`src/rtl/uart_tx_framed.sv`:
```
// ----------------------------------------------------------------------------
// uart_tx_framed
//   UART transmitter fed by a small input FIFO. Each frame is one start bit,
//   DATA_W data bits (LSB first), an optional odd/even parity bit and one or
//   two stop bits. Every serial bit lasts one i_clk_en tick. Frames are sent
//   back to back with no idle tick while the FIFO holds data.
//
// Parameters
//   DATA_W      data bits per frame (5..9)
//   PARITY      0 = none, 1 = odd, 2 = even
//   STOP_BITS   stop bits per frame (1 or 2)
//   FIFO_DEPTH  input FIFO entries (power of two, >= 2)
//
// Ports
//   i_sys_clk     system clock
//   i_rst_n       asynchronous active-low reset
//   i_clk_en      baud tick, one i_sys_clk cycle wide
//   i_tx_en       transmitter enable; low aborts the frame in flight
//   i_tx_data     word to queue
//   i_tx_valid    producer has a word
//   o_tx_ready    FIFO can accept a word
//   o_tx          serial line, idle high, registered
//   o_busy        a frame is in progress
//   o_frame_done  one-cycle pulse when the last stop bit of a frame completes
//   o_fifo_count  words queued, excluding the frame in flight
// ----------------------------------------------------------------------------
module uart_tx_framed #(
    parameter int DATA_W     = 8,
    parameter int PARITY     = 0,
    parameter int STOP_BITS  = 1,
    parameter int FIFO_DEPTH = 4
) (
    input  logic                               i_sys_clk,
    input  logic                               i_rst_n,
    input  logic                               i_clk_en,
    input  logic                               i_tx_en,
    input  logic [DATA_W-1:0]                  i_tx_data,
    input  logic                               i_tx_valid,
    output logic                               o_tx_ready,
    output logic                               o_tx,
    output logic                               o_busy,
    output logic                               o_frame_done,
    output logic [$clog2(FIFO_DEPTH+1)-1:0]    o_fifo_count
);

    localparam int CNT_W = $clog2(FIFO_DEPTH + 1);
    localparam int PTR_W = $clog2(FIFO_DEPTH);
    localparam int IDX_W = $clog2(DATA_W + 1);

    localparam logic [CNT_W-1:0] DEPTH_C   = FIFO_DEPTH[CNT_W-1:0];
    localparam logic [IDX_W-1:0] LAST_IDX  = DATA_W[IDX_W-1:0];
    localparam logic [1:0]       STOP_LAST = STOP_BITS[1:0];

    localparam logic [2:0] ST_IDLE  = 3'd0;
    localparam logic [2:0] ST_START = 3'd1;
    localparam logic [2:0] ST_DATA  = 3'd2;
    localparam logic [2:0] ST_PAR   = 3'd3;
    localparam logic [2:0] ST_STOP  = 3'd4;

    logic [DATA_W-1:0] mem [FIFO_DEPTH];
    logic [PTR_W-1:0]  wr_ptr;
    logic [PTR_W-1:0]  rd_ptr;
    logic [CNT_W-1:0]  count_nxt;

    logic [2:0]        state;
    logic [DATA_W-1:0] shift_q;
    logic              par_q;
    logic [IDX_W-1:0]  bit_idx;
    logic [1:0]        stop_cnt;

    logic              push;
    logic              pop;
    logic              abort;
    logic              frame_end;
    logic [DATA_W-1:0] head;
    logic              head_par;

    always_comb begin
        frame_end = (state == ST_STOP) && (stop_cnt >= STOP_LAST);
        abort     = !i_tx_en && (state != ST_IDLE);
        // A pop only happens on a tick, from IDLE or as the final stop bit
        // ends; the registered count means a word pushed on this very tick
        // is not yet visible here.
        pop       = i_tx_en && i_clk_en && (o_fifo_count != '0) &&
                    ((state == ST_IDLE) || frame_end);
        push      = i_tx_valid && o_tx_ready;
        head      = mem[rd_ptr];
        head_par  = (PARITY == 1) ? ~^head : ^head;
        count_nxt = o_fifo_count;
        if (push && !pop) begin
            count_nxt = o_fifo_count + CNT_W'(1);
        end else if (pop && !push) begin
            count_nxt = o_fifo_count - CNT_W'(1);
        end
    end

    // FIFO storage needs no reset; only the pointers and count do.
    always_ff @(posedge i_sys_clk) begin
        if (push) begin
            mem[wr_ptr] <= i_tx_data;
        end
    end

    always_ff @(posedge i_sys_clk or negedge i_rst_n) begin
        if (!i_rst_n) begin
            wr_ptr       <= '0;
            rd_ptr       <= '0;
            o_fifo_count <= '0;
            o_tx_ready   <= 1'b1;
        end else begin
            if (push) begin
                wr_ptr <= wr_ptr + PTR_W'(1);
            end
            if (pop) begin
                rd_ptr <= rd_ptr + PTR_W'(1);
            end
            o_fifo_count <= count_nxt;
            o_tx_ready   <= (count_nxt < DEPTH_C);
        end
    end

    always_ff @(posedge i_sys_clk or negedge i_rst_n) begin
        if (!i_rst_n) begin
            state        <= ST_IDLE;
            o_tx         <= 1'b1;
            o_busy       <= 1'b0;
            o_frame_done <= 1'b0;
            shift_q      <= '0;
            par_q        <= 1'b0;
            bit_idx      <= '0;
            stop_cnt     <= '0;
        end else begin
            o_frame_done <= 1'b0;
            if (abort) begin
                // Abort ignores the tick; the word in flight is dropped.
                state  <= ST_IDLE;
                o_tx   <= 1'b1;
                o_busy <= 1'b0;
            end else if (i_clk_en) begin
                case (state)
                    ST_IDLE: begin
                        if (pop) begin
                            shift_q <= head;
                            par_q   <= head_par;
                            o_tx    <= 1'b0;
                            o_busy  <= 1'b1;
                            state   <= ST_START;
                        end
                    end
                    ST_START: begin
                        o_tx    <= shift_q[0];
                        shift_q <= shift_q >> 1;
                        bit_idx <= IDX_W'(1);
                        state   <= ST_DATA;
                    end
                    ST_DATA: begin
                        if (bit_idx < LAST_IDX) begin
                            o_tx    <= shift_q[0];
                            shift_q <= shift_q >> 1;
                            bit_idx <= bit_idx + IDX_W'(1);
                        end else if (PARITY != 0) begin
                            o_tx  <= par_q;
                            state <= ST_PAR;
                        end else begin
                            o_tx     <= 1'b1;
                            stop_cnt <= 2'd1;
                            state    <= ST_STOP;
                        end
                    end
                    ST_PAR: begin
                        o_tx     <= 1'b1;
                        stop_cnt <= 2'd1;
                        state    <= ST_STOP;
                    end
                    ST_STOP: begin
                        if (stop_cnt < STOP_LAST) begin
                            o_tx     <= 1'b1;
                            stop_cnt <= stop_cnt + 2'd1;
                        end else begin
                            o_frame_done <= 1'b1;
                            if (pop) begin
                                // Next start bit follows the last stop bit
                                // directly, with no idle tick.
                                shift_q <= head;
                                par_q   <= head_par;
                                o_tx    <= 1'b0;
                                state   <= ST_START;
                            end else begin
                                o_tx   <= 1'b1;
                                o_busy <= 1'b0;
                                state  <= ST_IDLE;
                            end
                        end
                    end
                    default: begin
                        o_tx   <= 1'b1;
                        o_busy <= 1'b0;
                        state  <= ST_IDLE;
                    end
                endcase
            end
        end
    end

endmodule

```
`config.mk`:
```
export PLATFORM = ihp-sg13g2
export DESIGN_NAME = uart_tx_framed
export DESIGN_NICKNAME = d
export VERILOG_FILES = /design/src/rtl/uart_tx_framed.sv
export SDC_FILE = /design/constraint.sdc
export NUM_CORES = 1
export LEC_CHECK = 0
export BUFFER_PORTS_ARGS = -buffer_cell sg13g2_buf_2
export CORE_ASPECT_RATIO = 0.8
export CORE_MARGIN = 18
export CORE_UTILIZATION = 53
export DETAILED_ROUTE_END_ITERATION = 8
export MAX_ROUTING_LAYER = Metal4
export PLACE_DENSITY_LB_ADDON = 0.15
export SLEW_MARGIN = 10
export SYNTH_ARGS = -nofsm -noshare
export SYNTH_HDL_FRONTEND = slang
export SYNTH_SLANG_ARGS = --single-unit
```
`constraint.sdc`:
```
create_clock -name i_sys_clk -period 1 [get_ports i_sys_clk]
set_input_delay 0.1 -clock i_sys_clk [delete_from_list [all_inputs] [get_ports i_sys_clk]]
set_output_delay 0.1 -clock i_sys_clk [all_outputs]
set_load 0.02 [all_outputs]
```
==> qor.txt, run 1 <==
crit-path cells: buf_1, or2_2, nor2_2, nand2_2, nand2_2, mux2_2
area growth from synthesis to layout: 24.9%
Skew-Pair Late Insertion Delay: 0.33 ns
Rel. slew slack: 91.1%
CP top delay family: simple AND/OR/NAND/NOR gates
root buf cell: buf_4
Die Width: 146 um
fin. max-slew vios: 0
Setup CP Type: flop to flop
H-tree depth: 4
Static Leakage: 0.247 uW
Reg power frac: 53.6%
Core Region: 9510 um2
clock sinks: 60
number of distinct library cells after synthesis: 33
Post-Route WL: 7.12 mm
CTS tree: built
dpl cell area: 5800 um2
worst slew pin tran: 0.222 ns
Sw Ratio: 20.8%
simple-gate area share of the yosys netlist: 11.1%
internal power: 7610 uW
WP data arrival: 1.20 ns
Layout fillers: 427
pin count of the biggest net entering global routing: 17
Initial Util: 53.8%
Critical Path RT: 1.21 ns
yosys warns: 1
DRC viols: 0
max cap viols: 0
max-fanout violation count: 1
Worst Skew: 0.00477 ns
Main synth FF type: dfrbpq_1
critical path endpoint category: flop
fin nets: 333
CP max FO: 8
first-pass iteration count of the detailed router: 4
post-synthesis mux area share: 23.6%
cell area after synthesis: 5120 um2
gpl congestion: 0.558
Tot GR Track Use: 8.18%
largest family of logic cells by synthesized area: multiplexers
worst hold path type: primary input to flop
antenna violations before repair: 0
final worst path period share: 99.4%
finished layout cell area: 6400 um2
Clock Power Share: 19.5%
share of cells above drive strength 1: 23.0%
status: complete, but fails checks
Post-DP HPWL: 5.21 mm
vias in the first global route: 1985
die area: 18100 um2
Worst path max stage delay: 0.20 ns
final hold vios: 0
synthesized area per cell: 24.0 um2
I/O pins: 20
CTS Buf Count: 17
Post-Place Setup Slack: -0.00598 ns
IR drop worst, VDD: 14000 uV
PwrDens: 1500 nW/um2
DIE HEIGHT: 124 um
Final Setup Violations: 0
n_taps: 0
CP Launch Type: flop
Via density: 5.61
Most Frequent Cell on Critical Path: nand2_2
Net Switching: 1990 uW
Clock transition at path regs: 0.03 ns
compound-gate portion of the synthesized area: 3.61%
RSZ-0062 raised after global routing: true
Min Clock Period, post-route: 0.994 ns
first-pass GRT wire length: 11.8 mm
Iter 0 DRT Violations: 68
CP bufs+invs: 1
synthesized instance count: 213
fin worst setup slack: 0.00610 ns
Ant. Diodes: 0
FF+latch count, synth: 60
CTS Buffer Depth: 2
multi-input logic area: 2110 um2
combinational group share of total power: 26.9%
failing checks: max-fanout violations
routed len/inst: 22.1 um
sequential fraction of the synthesis area: 57.4%
Max Fclk: 1010 MHz
count of antenna-violating nets left after detailed routing: 0
Register Area: 2940 um2
area share of xor/xnor cells in the synthesized design: 2.55%
DR vias: 1805
# port buffers: 19
Rows: 23
slowest CP cell: mux2_2
global route overflow: 0
[cells in the mapped netlist, types with 4 or more instances]
library cell	instances	area share [%]
dfrbpq_1	60	57
mux2_1	41	15
mux2_2	8	3.1
mux4_1	8	6.0
nor2_1	8	1.1
o21ai_1	8	1.4
nor2b_1	7	1.2
nor3_1	7	1.2
nand2_1	6	0.85
nand2_2	6	1.3
xnor2_1	6	1.7
inv_1	5	0.53
nand2b_1	5	0.89
a22oi_1	4	0.85
and2_1	4	0.71
nor2_2	4	0.85
[placed cells by master (no fill, tap or decap), types with 2 or more instances in the layout]
master / instances
buf_2: 20
nor2_1: 7
buf_8: 22
and2_1: 4
a21oi_1: 3
a21oi_2: 2
nand2_1: 6
a22oi_1: 4
tiehi: 32
inv_1: 9
dfrbpq_1: 58
mux2_1: 41
buf_1: 24
mux4_1: 8
xnor2_1: 6
nor3_2: 3
dlygate4sd3_1: 9
xor2_1: 3
mux2_2: 8
nand2_2: 6
nor2_2: 5
o21ai_1: 8
nor3_1: 7
dfrbpq_2: 2
buf_4: 3
nor2b_1: 7
nand3_1: 2
nand2b_1: 5
[repair_timing]
item                                    4_1_cts  5_1_grt
hold endpoints to repair                     33        0
gates resized for setup                       1        3
hold buffers                                  9        0
pin swaps                                     1        1
setup buffers                                 1        1
endpoints found under the setup margin        7       10
[sequential cells by signal, indices dropped and copies added, names as in the netlist]
| signal | flops |
|---|---|
| mem | 32 |
| wr_ptr | 2 |
| stop_cnt | 2 |
| o_tx | 1 |
| state | 3 |
| o_fifo_count | 3 |
| bit_idx | 4 |
| o_tx_ready | 1 |
| rd_ptr | 2 |
| o_frame_done | 1 |
| shift_q | 8 |
| o_busy | 1 |
[tightest hold or removal path, stage by stage]
cell,delay (ns)
buf_2,0.06
nand2_2,0.03
buf_1,0.11
nor3_1,0.06
[power by group through the flow]
stage | Sequential (uW) | Combinational [uW] | Clock (uW)
after global routing | 5250 | 2810 | 2020
final | 5150 | 2580 | 1880
after global placement | 5180 | 2510 | 0
after CTS | 5160 | 2590 | 1920
after detailed placement | 5190 | 2540 | 0
after floorplan | 5100 | 1900 | 0
[routing by layer]
metal	routed length, um	GRT usage [%]	up-vias
Metal5	0	-	-
Metal4	61	0	0
Metal3	3320	9.98	10
Metal2	3740	14.0	787
Metal1	-	-	1008
[final cells by class]
| class | count | share of cell area [%] |
|---|---|---|
| flip-flops and latches | 60 | 46.0 |
| multi-input cells | 143 | 33.0 |
| clock inverters | 4 | 0.340 |
| repair buffers | 61 | 10.5 |
| tie cells | 32 | 3.63 |
| clock buffers | 17 | 6.13 |
| inverters | 5 | 0.425 |
[stage by stage]
step           utilization (%)  TNS [ns]  instances  hold slack (ns)  total power, uW
3_5_place_dp              61.0   -0.0252        290            0.302             7740
2_1_floorplan                -         0        244            0.190             7000
5_1_grt                   67.2    -0.275        322           0.0634            10100
6_report                  67.2         0        322           0.0712             9600
4_1_cts                   67.0         0        321           0.0702             9670
3_3_place_gp              61.0         0        290            0.288             7700
[cells by family (layout without fill, tap and decap cells)]
group | after synthesis | in the layout
xor gates and xnor gates | 9 | 9
muxes | 57 | 57
and+or+nand+nor | 59 | 59
AOI/OAI and AO/OA | 18 | 18
DFF | 60 | 60
buffers and inverters | 9 | 87
other | 1 | 32
[path summary, 6_finish.rpt]
path	from	to	slack, ns	cells after the start
hold reg to reg	stop_cnt[1]	stop_cnt[1]	0.31	1
min in group asynchronous	i_rst_n	o_tx	0.34	2
setup reg to reg	state[0]	shift_q[1]	0.006	6
max in group asynchronous	i_rst_n	bit_idx[0]	0.37	3
hold / removal	i_clk_en	o_frame_done	0.07	4
setup / recovery	state[0]	shift_q[1]	0.006	6
No activity file was read; power rests on OpenSTA's default activity.
==> inputs of run 2 (changes only) <==
--- a/config.mk
+++ b/config.mk
@@ -5,10 +5,11 @@
 export SDC_FILE = /design/constraint.sdc
 export NUM_CORES = 1
 export LEC_CHECK = 0
+export ABC_AREA = 1
 export BUFFER_PORTS_ARGS = -buffer_cell sg13g2_buf_2
 export CORE_ASPECT_RATIO = 0.8
 export CORE_MARGIN = 18
-export CORE_UTILIZATION = 53
+export CORE_UTILIZATION = 54
 export DETAILED_ROUTE_END_ITERATION = 8
 export MAX_ROUTING_LAYER = Metal4
 export PLACE_DENSITY_LB_ADDON = 0.15
==> qor.txt, run 2 <==
# port buffers: 19
R2R depth: 8
cell area after synthesis: 5390 um2
CP Launch Type: flop
Worst path max stage delay: 0.21 ns
Main synth FF type: dfrbpq_1
Core Region: 9680 um2
RSZ-0062 raised after global routing: true
worst slew pin tran: 0.229 ns
global route overflow: 0
final worst path period share: 103%
gpl congestion: 0.569
IR drop worst, VDD: 15600 uV
yosys warns: 1
Skew-Pair Late Insertion Delay: 0.33 ns
finished layout cell area: 6990 um2
most frequent cells in the layout: nand2_1 (86), o21ai_1 (63), dfrbpq_1 (56)
number of distinct library cells after synthesis: 23
CTS tree: built
top cells by area, synth: dfrbpq_1 (55%), nand2_1 (13%), o21ai_1 (11%)
biggest regs: mem (32), shift_q (8), bit_idx (4)
fin nets: 495
Crit Reg-Reg Startpoint: state[1]
CTS Buffer Depth: 2
Commonest cells post-synth: nand2_1 (95), o21ai_1 (63), dfrbpq_1 (60)
antenna violations before repair: 0
Initial Util: 55.7%
most instantiated library cell after synthesis: nand2_1
root buf cell: buf_4
Clock transition at path regs: 0.03 ns
n_taps: 0
Critical Path RT: 1.20 ns
Post-DP HPWL: 6.63 mm
RR Endpoint: bit_idx[2]
first-pass iteration count of the detailed router: 4
Iter 0 DRT Violations: 145
Power Total: 10600 uW
Post-Route WL: 9.23 mm
commonest non-fill, non-tap cell in the layout: nand2_1
Max Fclk: 968 MHz
pin count of the biggest net entering global routing: 17
Biggest register: mem
die area: 18500 um2
Rel. slew slack: 90.9%
status: complete, but fails checks
Worst R2R Setup Slack: -0.03 ns
launch point of the worst hold path: i_tx_valid
max reg flops: 32
DIE HEIGHT: 125 um
max-fanout violation count: 1
final hold vios: 0
synthesized instance count: 362
clock sinks: 60
worst hold path type: primary input to flop
Hold Path Cell Cnt: 4
Die Width: 148 um
Min Clock Period, post-route: 1.03 ns
top cell type's share of synthesized area: 54.5%
share of cells above drive strength 1: 19.6%
H-tree depth: 4
routed len/inst: 18.6 um
Final Setup Violations: 9
WP data arrival: 1.24 ns
hold endpoint: wr_ptr[1]
Ant. Diodes: 0
vias in the first global route: 2704
sequential fraction of the synthesis area: 54.5%
Tot GR Track Use: 10.1%
failing checks: max-fanout violations, negative setup slack
CTS Buf Count: 17
largest area contributor in the netlist: dfrbpq_1
fin. max-slew vios: 0
PwrDens: 1510 nW/um2
max cap viols: 0
first-pass GRT wire length: 15.2 mm
count of antenna-violating nets left after detailed routing: 0
synthesized area per cell: 14.9 um2
Rows: 23
dpl cell area: 6150 um2
area growth from synthesis to layout: 29.7%
CP max FO: 8
Worst Skew: 0.00338 ns
Via density: 5.34
Static Leakage: 0.216 uW
DRC viols: 0
slowest CP cell: dfrbpq_2
DR vias: 2641
FF+latch count, synth: 60
critical path endpoint category: flop
I/O pins: 20
crit-path cells: nor2_2, nand2_2, nand2_2, nand2_2, nor3_2, buf_8, nand2_1, o21ai_1
Most Frequent Cell on Critical Path: nand2_2
Setup CP Type: flop to flop
fin worst setup slack: -0.0332 ns
-- run 2: changes by cell type after synthesis, moves of 10 or more --
| cell | before | now |
|---|---|---|
| a21oi_1 | 3 | 24 |
| nand2_1 | 6 | 95 |
| nand3_1 | 2 | 12 |
| mux2_1 | 41 | 0 |
| o21ai_1 | 8 | 63 |
| inv_1 | 5 | 41 |
-- run 2: cell type report --
cell class / instances / area, um2
clock buffers: 28 / 472
clock inverters: 4 / 21.8
fillers: 442 / 2690
inverters: 44 / 274
multi-input cells: 245 / 2160
flip-flops and latches: 60 / 2950
tie cells: 32 / 232
repair buffers: 82 / 887
-- run 2: per-stage QoR --
step | utilization [%] | hold slack (ns) | instances | setup WS, ns | TNS, ns
floorplan | - | 0.197 | 393 | -0.0516 | -0.841
global route | 72.2 | 0.0228 | 495 | -0.101 | -1.35
detailed placement | 63.5 | 0.277 | 443 | -0.0509 | -0.183
CTS | 70.6 | 0.0360 | 487 | 0.000163 | 0
finish | 72.2 | 0.0213 | 495 | -0.0332 | -0.188
global placement | 63.5 | 0.270 | 443 | -0.00191 | -0.00191
-- run 2: metal layers --
layer	global-route usage, %	routed length (um)	vias to the layer above
Metal5	-	0	-
Metal4	0	142	0
Metal3	12.4	4340	29
Metal2	17.2	4750	1182
Metal1	-	-	1430
-- run 2: cell families after synthesis --
kind of cell | synth area share (%)
xor+xnor | 1.88
simple gates | 22.1
compound gates | 14.6
other cells | 0.135
flops | 54.5
buf+inv | 6.70
-- run 2: worst max-delay path by stage --
stage	slack, ns	startpoint	to	cells after the start
2_1_floorplan	-0.05	state[0]	shift_q[7]	8
3_3_place_gp	-0.002	state[0]	shift_q[6]	8
3_5_place_dp	-0.05	state[0]	shift_q[3]	8
4_1_cts	0.0002	state[1]	shift_q[3]	8
5_1_grt	-0.10	state[1]	bit_idx[2]	8
6_report	-0.03	state[1]	bit_idx[2]	8
-- run 2: power breakdown --
part / internal, uW / switching (uW)
logic: 1470 / 1940
registers: 4720 / 387
clock network: 1340 / 717
-- run 2: what timing repair did --
item | in CTS | in global routing
pin swaps | 3 | 14
setup buffers | 2 | 8
cloned | 0 | 0
hold endpoints to repair | 21 | 0
hold buffers | 10 | 0
gates resized for setup | 4 | 25
setup endpoints to repair | 16 | 42
-- run 2: worst max-delay path: cells and delay by family (launching register included) --
kind                   cells  cell delay, ns
AOI/OAI and AO/OA          1            0.04
DFF                        1            0.21
and+or+nand+nor            6            0.54
buffers and inverters      1            0.12
==> inputs of run 3 (changes only) <==
--- a/config.mk
+++ b/config.mk
@@ -12,7 +12,8 @@
 export CORE_UTILIZATION = 54
 export DETAILED_ROUTE_END_ITERATION = 8
 export MAX_ROUTING_LAYER = Metal4
-export PLACE_DENSITY_LB_ADDON = 0.15
+export PLACE_DENSITY = 0.82
+export SKIP_LAST_GASP = 1
 export SLEW_MARGIN = 10
 export SYNTH_ARGS = -nofsm -noshare
 export SYNTH_HDL_FRONTEND = slang
==> qor.txt, run 3 (same netlist as run 2, synthesis figures left out) <==
status: complete, but fails checks
failing checks: max-fanout violations, negative setup slack
Min Clock Period, post-route: 1.05 ns
Worst Skew: 0.00331 ns
H-tree depth: 4
Critical Path RT: 1.21 ns
Reg power frac: 48.0%
worst hold path type: primary input to flop
dpl cell area: 6130 um2
finished layout cell area: 6940 um2
Clock transition at path regs: 0.03 ns
Via density: 5.55
Die Width: 148 um
DRT Metal2 WL: 5.50 mm
Post-Route WL: 10.0 mm
Core Region: 9680 um2
area growth from synthesis to layout: 28.8%
Layout Cells excl Fill: 490
max-fanout violation count: 1
Metal4 wire length: 340 um
Rel. slew slack: 89.7%
crit-path cells: inv_1, nand3_1, nand2_2, inv_8, nor3_2, buf_8, buf_1, o21ai_1
IR drop worst, VDD: 16100 uV
Biggest register: mem
Net Switching: 3160 uW
slowest CP cell: dfrbpq_2
Clock Power Share: 19.0%
Worst R2R Setup Slack: -0.05 ns
RSZ-0062 raised after global routing: true
fin nets: 491
DIE HEIGHT: 125 um
worst slew pin tran: 0.258 ns
CP Launch Type: flop
I/O pins: 20
vias in the first global route: 2660
n_taps: 0
Post-DP HPWL: 7.02 mm
commonest non-fill, non-tap cell in the layout: nand2_1
global route overflow: 0
Worst path max stage delay: 0.21 ns
first-pass iteration count of the detailed router: 4
final hold vios: 0
Rows: 23
DRC viols: 0
gpl congestion: 0.567
Static Leakage: 0.223 uW
routed len/inst: 20.4 um
max cap viols: 0
share of cells above drive strength 1: 20.0%
CP max FO: 8
# port buffers: 19
Skew-Pair Late Insertion Delay: 0.33 ns
Iter 0 DRT Violations: 155
Ant. Diodes: 0
DR vias: 2719
Final Setup Violations: 10
count of antenna-violating nets left after detailed routing: 0
max reg flops: 32
biggest regs: mem (32), shift_q (8), bit_idx (4)
combinational group share of total power: 33.0%
most frequent cells in the layout: nand2_1 (84), o21ai_1 (63), dfrbpq_1 (57)
WP data arrival: 1.26 ns
CTS tree: built
fin. max-slew vios: 0
DP Cell Count: 442
antenna violations before repair: 0
Hold WS: 0.0215 ns
Tot GR Track Use: 10.2%
root buf cell: buf_4
clock sinks: 60
internal power: 7550 uW
Max Fclk: 951 MHz
Setup CP Type: flop to flop
Sw Ratio: 29.5%
critical path endpoint category: flop
CTS Buf Count: 17
first-pass GRT wire length: 15.3 mm
die area: 18500 um2
Layout fillers: 428
PwrDens: 1540 nW/um2
fin worst setup slack: -0.0519 ns
CTS Buffer Depth: 2
Metal3 wire length: 4.16 mm
Initial Util: 55.7%
final worst path period share: 105%
pin count of the biggest net entering global routing: 17
[run 3: cell types whose count changed in the layout (fill, tap and decap cells not counted), moves of 2 or more]
cell,previous run,this run
buf_2,27,30
inv_1,41,43
nand2_2,14,16
buf_8,20,23
dlygate4sd3_1,10,6
buf_4,13,9
buf_1,40,37
nand2_1,86,84
inv_2,5,3
[run 3: layer usage]
metal   GRT usage [%]  part of all wire [%]
Metal3           11.5                    42
Metal5              -                     0
Metal4         0.0752                   3.4
Metal2           18.6                    55
[run 3: worst max-delay path: cells and delay by family, from the launching register on]
| kind | cells | cell delay [ns] |
|---|---|---|
| flip-flops | 1 | 0.21 |
| AO/OA/AOI/OAI | 1 | 0.06 |
| buffers and inverters | 4 | 0.30 |
| AND/OR/NAND/NOR | 3 | 0.38 |
[run 3: stage by stage]
step / total power, uW / setup slack [ns] / setup TNS (ns) / utilization, %
after floorplan: 7140 / -0.0516 / -0.841 / -
after global placement: 8030 / 0.00682 / 0 / 63.3
after detailed placement: 8180 / -0.0133 / -0.0133 / 63.3
after CTS: 10300 / -0.0200 / -0.0200 / 69.5
after global routing: 11300 / -0.110 / -1.35 / 71.7
final: 10700 / -0.0519 / -0.230 / 71.7
[run 3: area by class of cell]
type	count	area (um2)	area share (%)
clock buffer	27	464	6.69
clock inverter	4	21.8	0.314
inverter	44	270	3.89
multi-input combinational	245	2160	31.1
sequential	60	2940	42.4
tie	32	232	3.34
timing repair buffer	78	847	12.2
[run 3: repair_timing]
action	CTS	global route
resized for setup	1	37
endpoints found under the hold margin	11	0
setup buffers	1	11
setup endpoints to repair	5	38
hold buffers	6	0
pin swaps	1	7
[run 3: final timing paths]
path / start / end / cells past startpoint
min in group asynchronous: i_rst_n / o_tx / 2
worst max register to register: state[1] / bit_idx[2] / 8
worst min register to register: wr_ptr[0] / wr_ptr[0] / 1
max in group asynchronous: i_rst_n / wr_ptr[0] / 3
worst min-delay path: i_tx_data[6] / mem[3][6] / 3
worst max-delay path: state[1] / bit_idx[2] / 8
[run 3: power groups by stage]
stage	registers, uW	clock network (uW)	logic (uW)
4_1_cts	5110	2080	3110
5_1_grt	5210	2180	3940
2_1_floorplan	5060	0	2090
3_5_place_dp	5130	0	3050
6_report	5140	2040	3530
3_3_place_gp	5110	0	2920
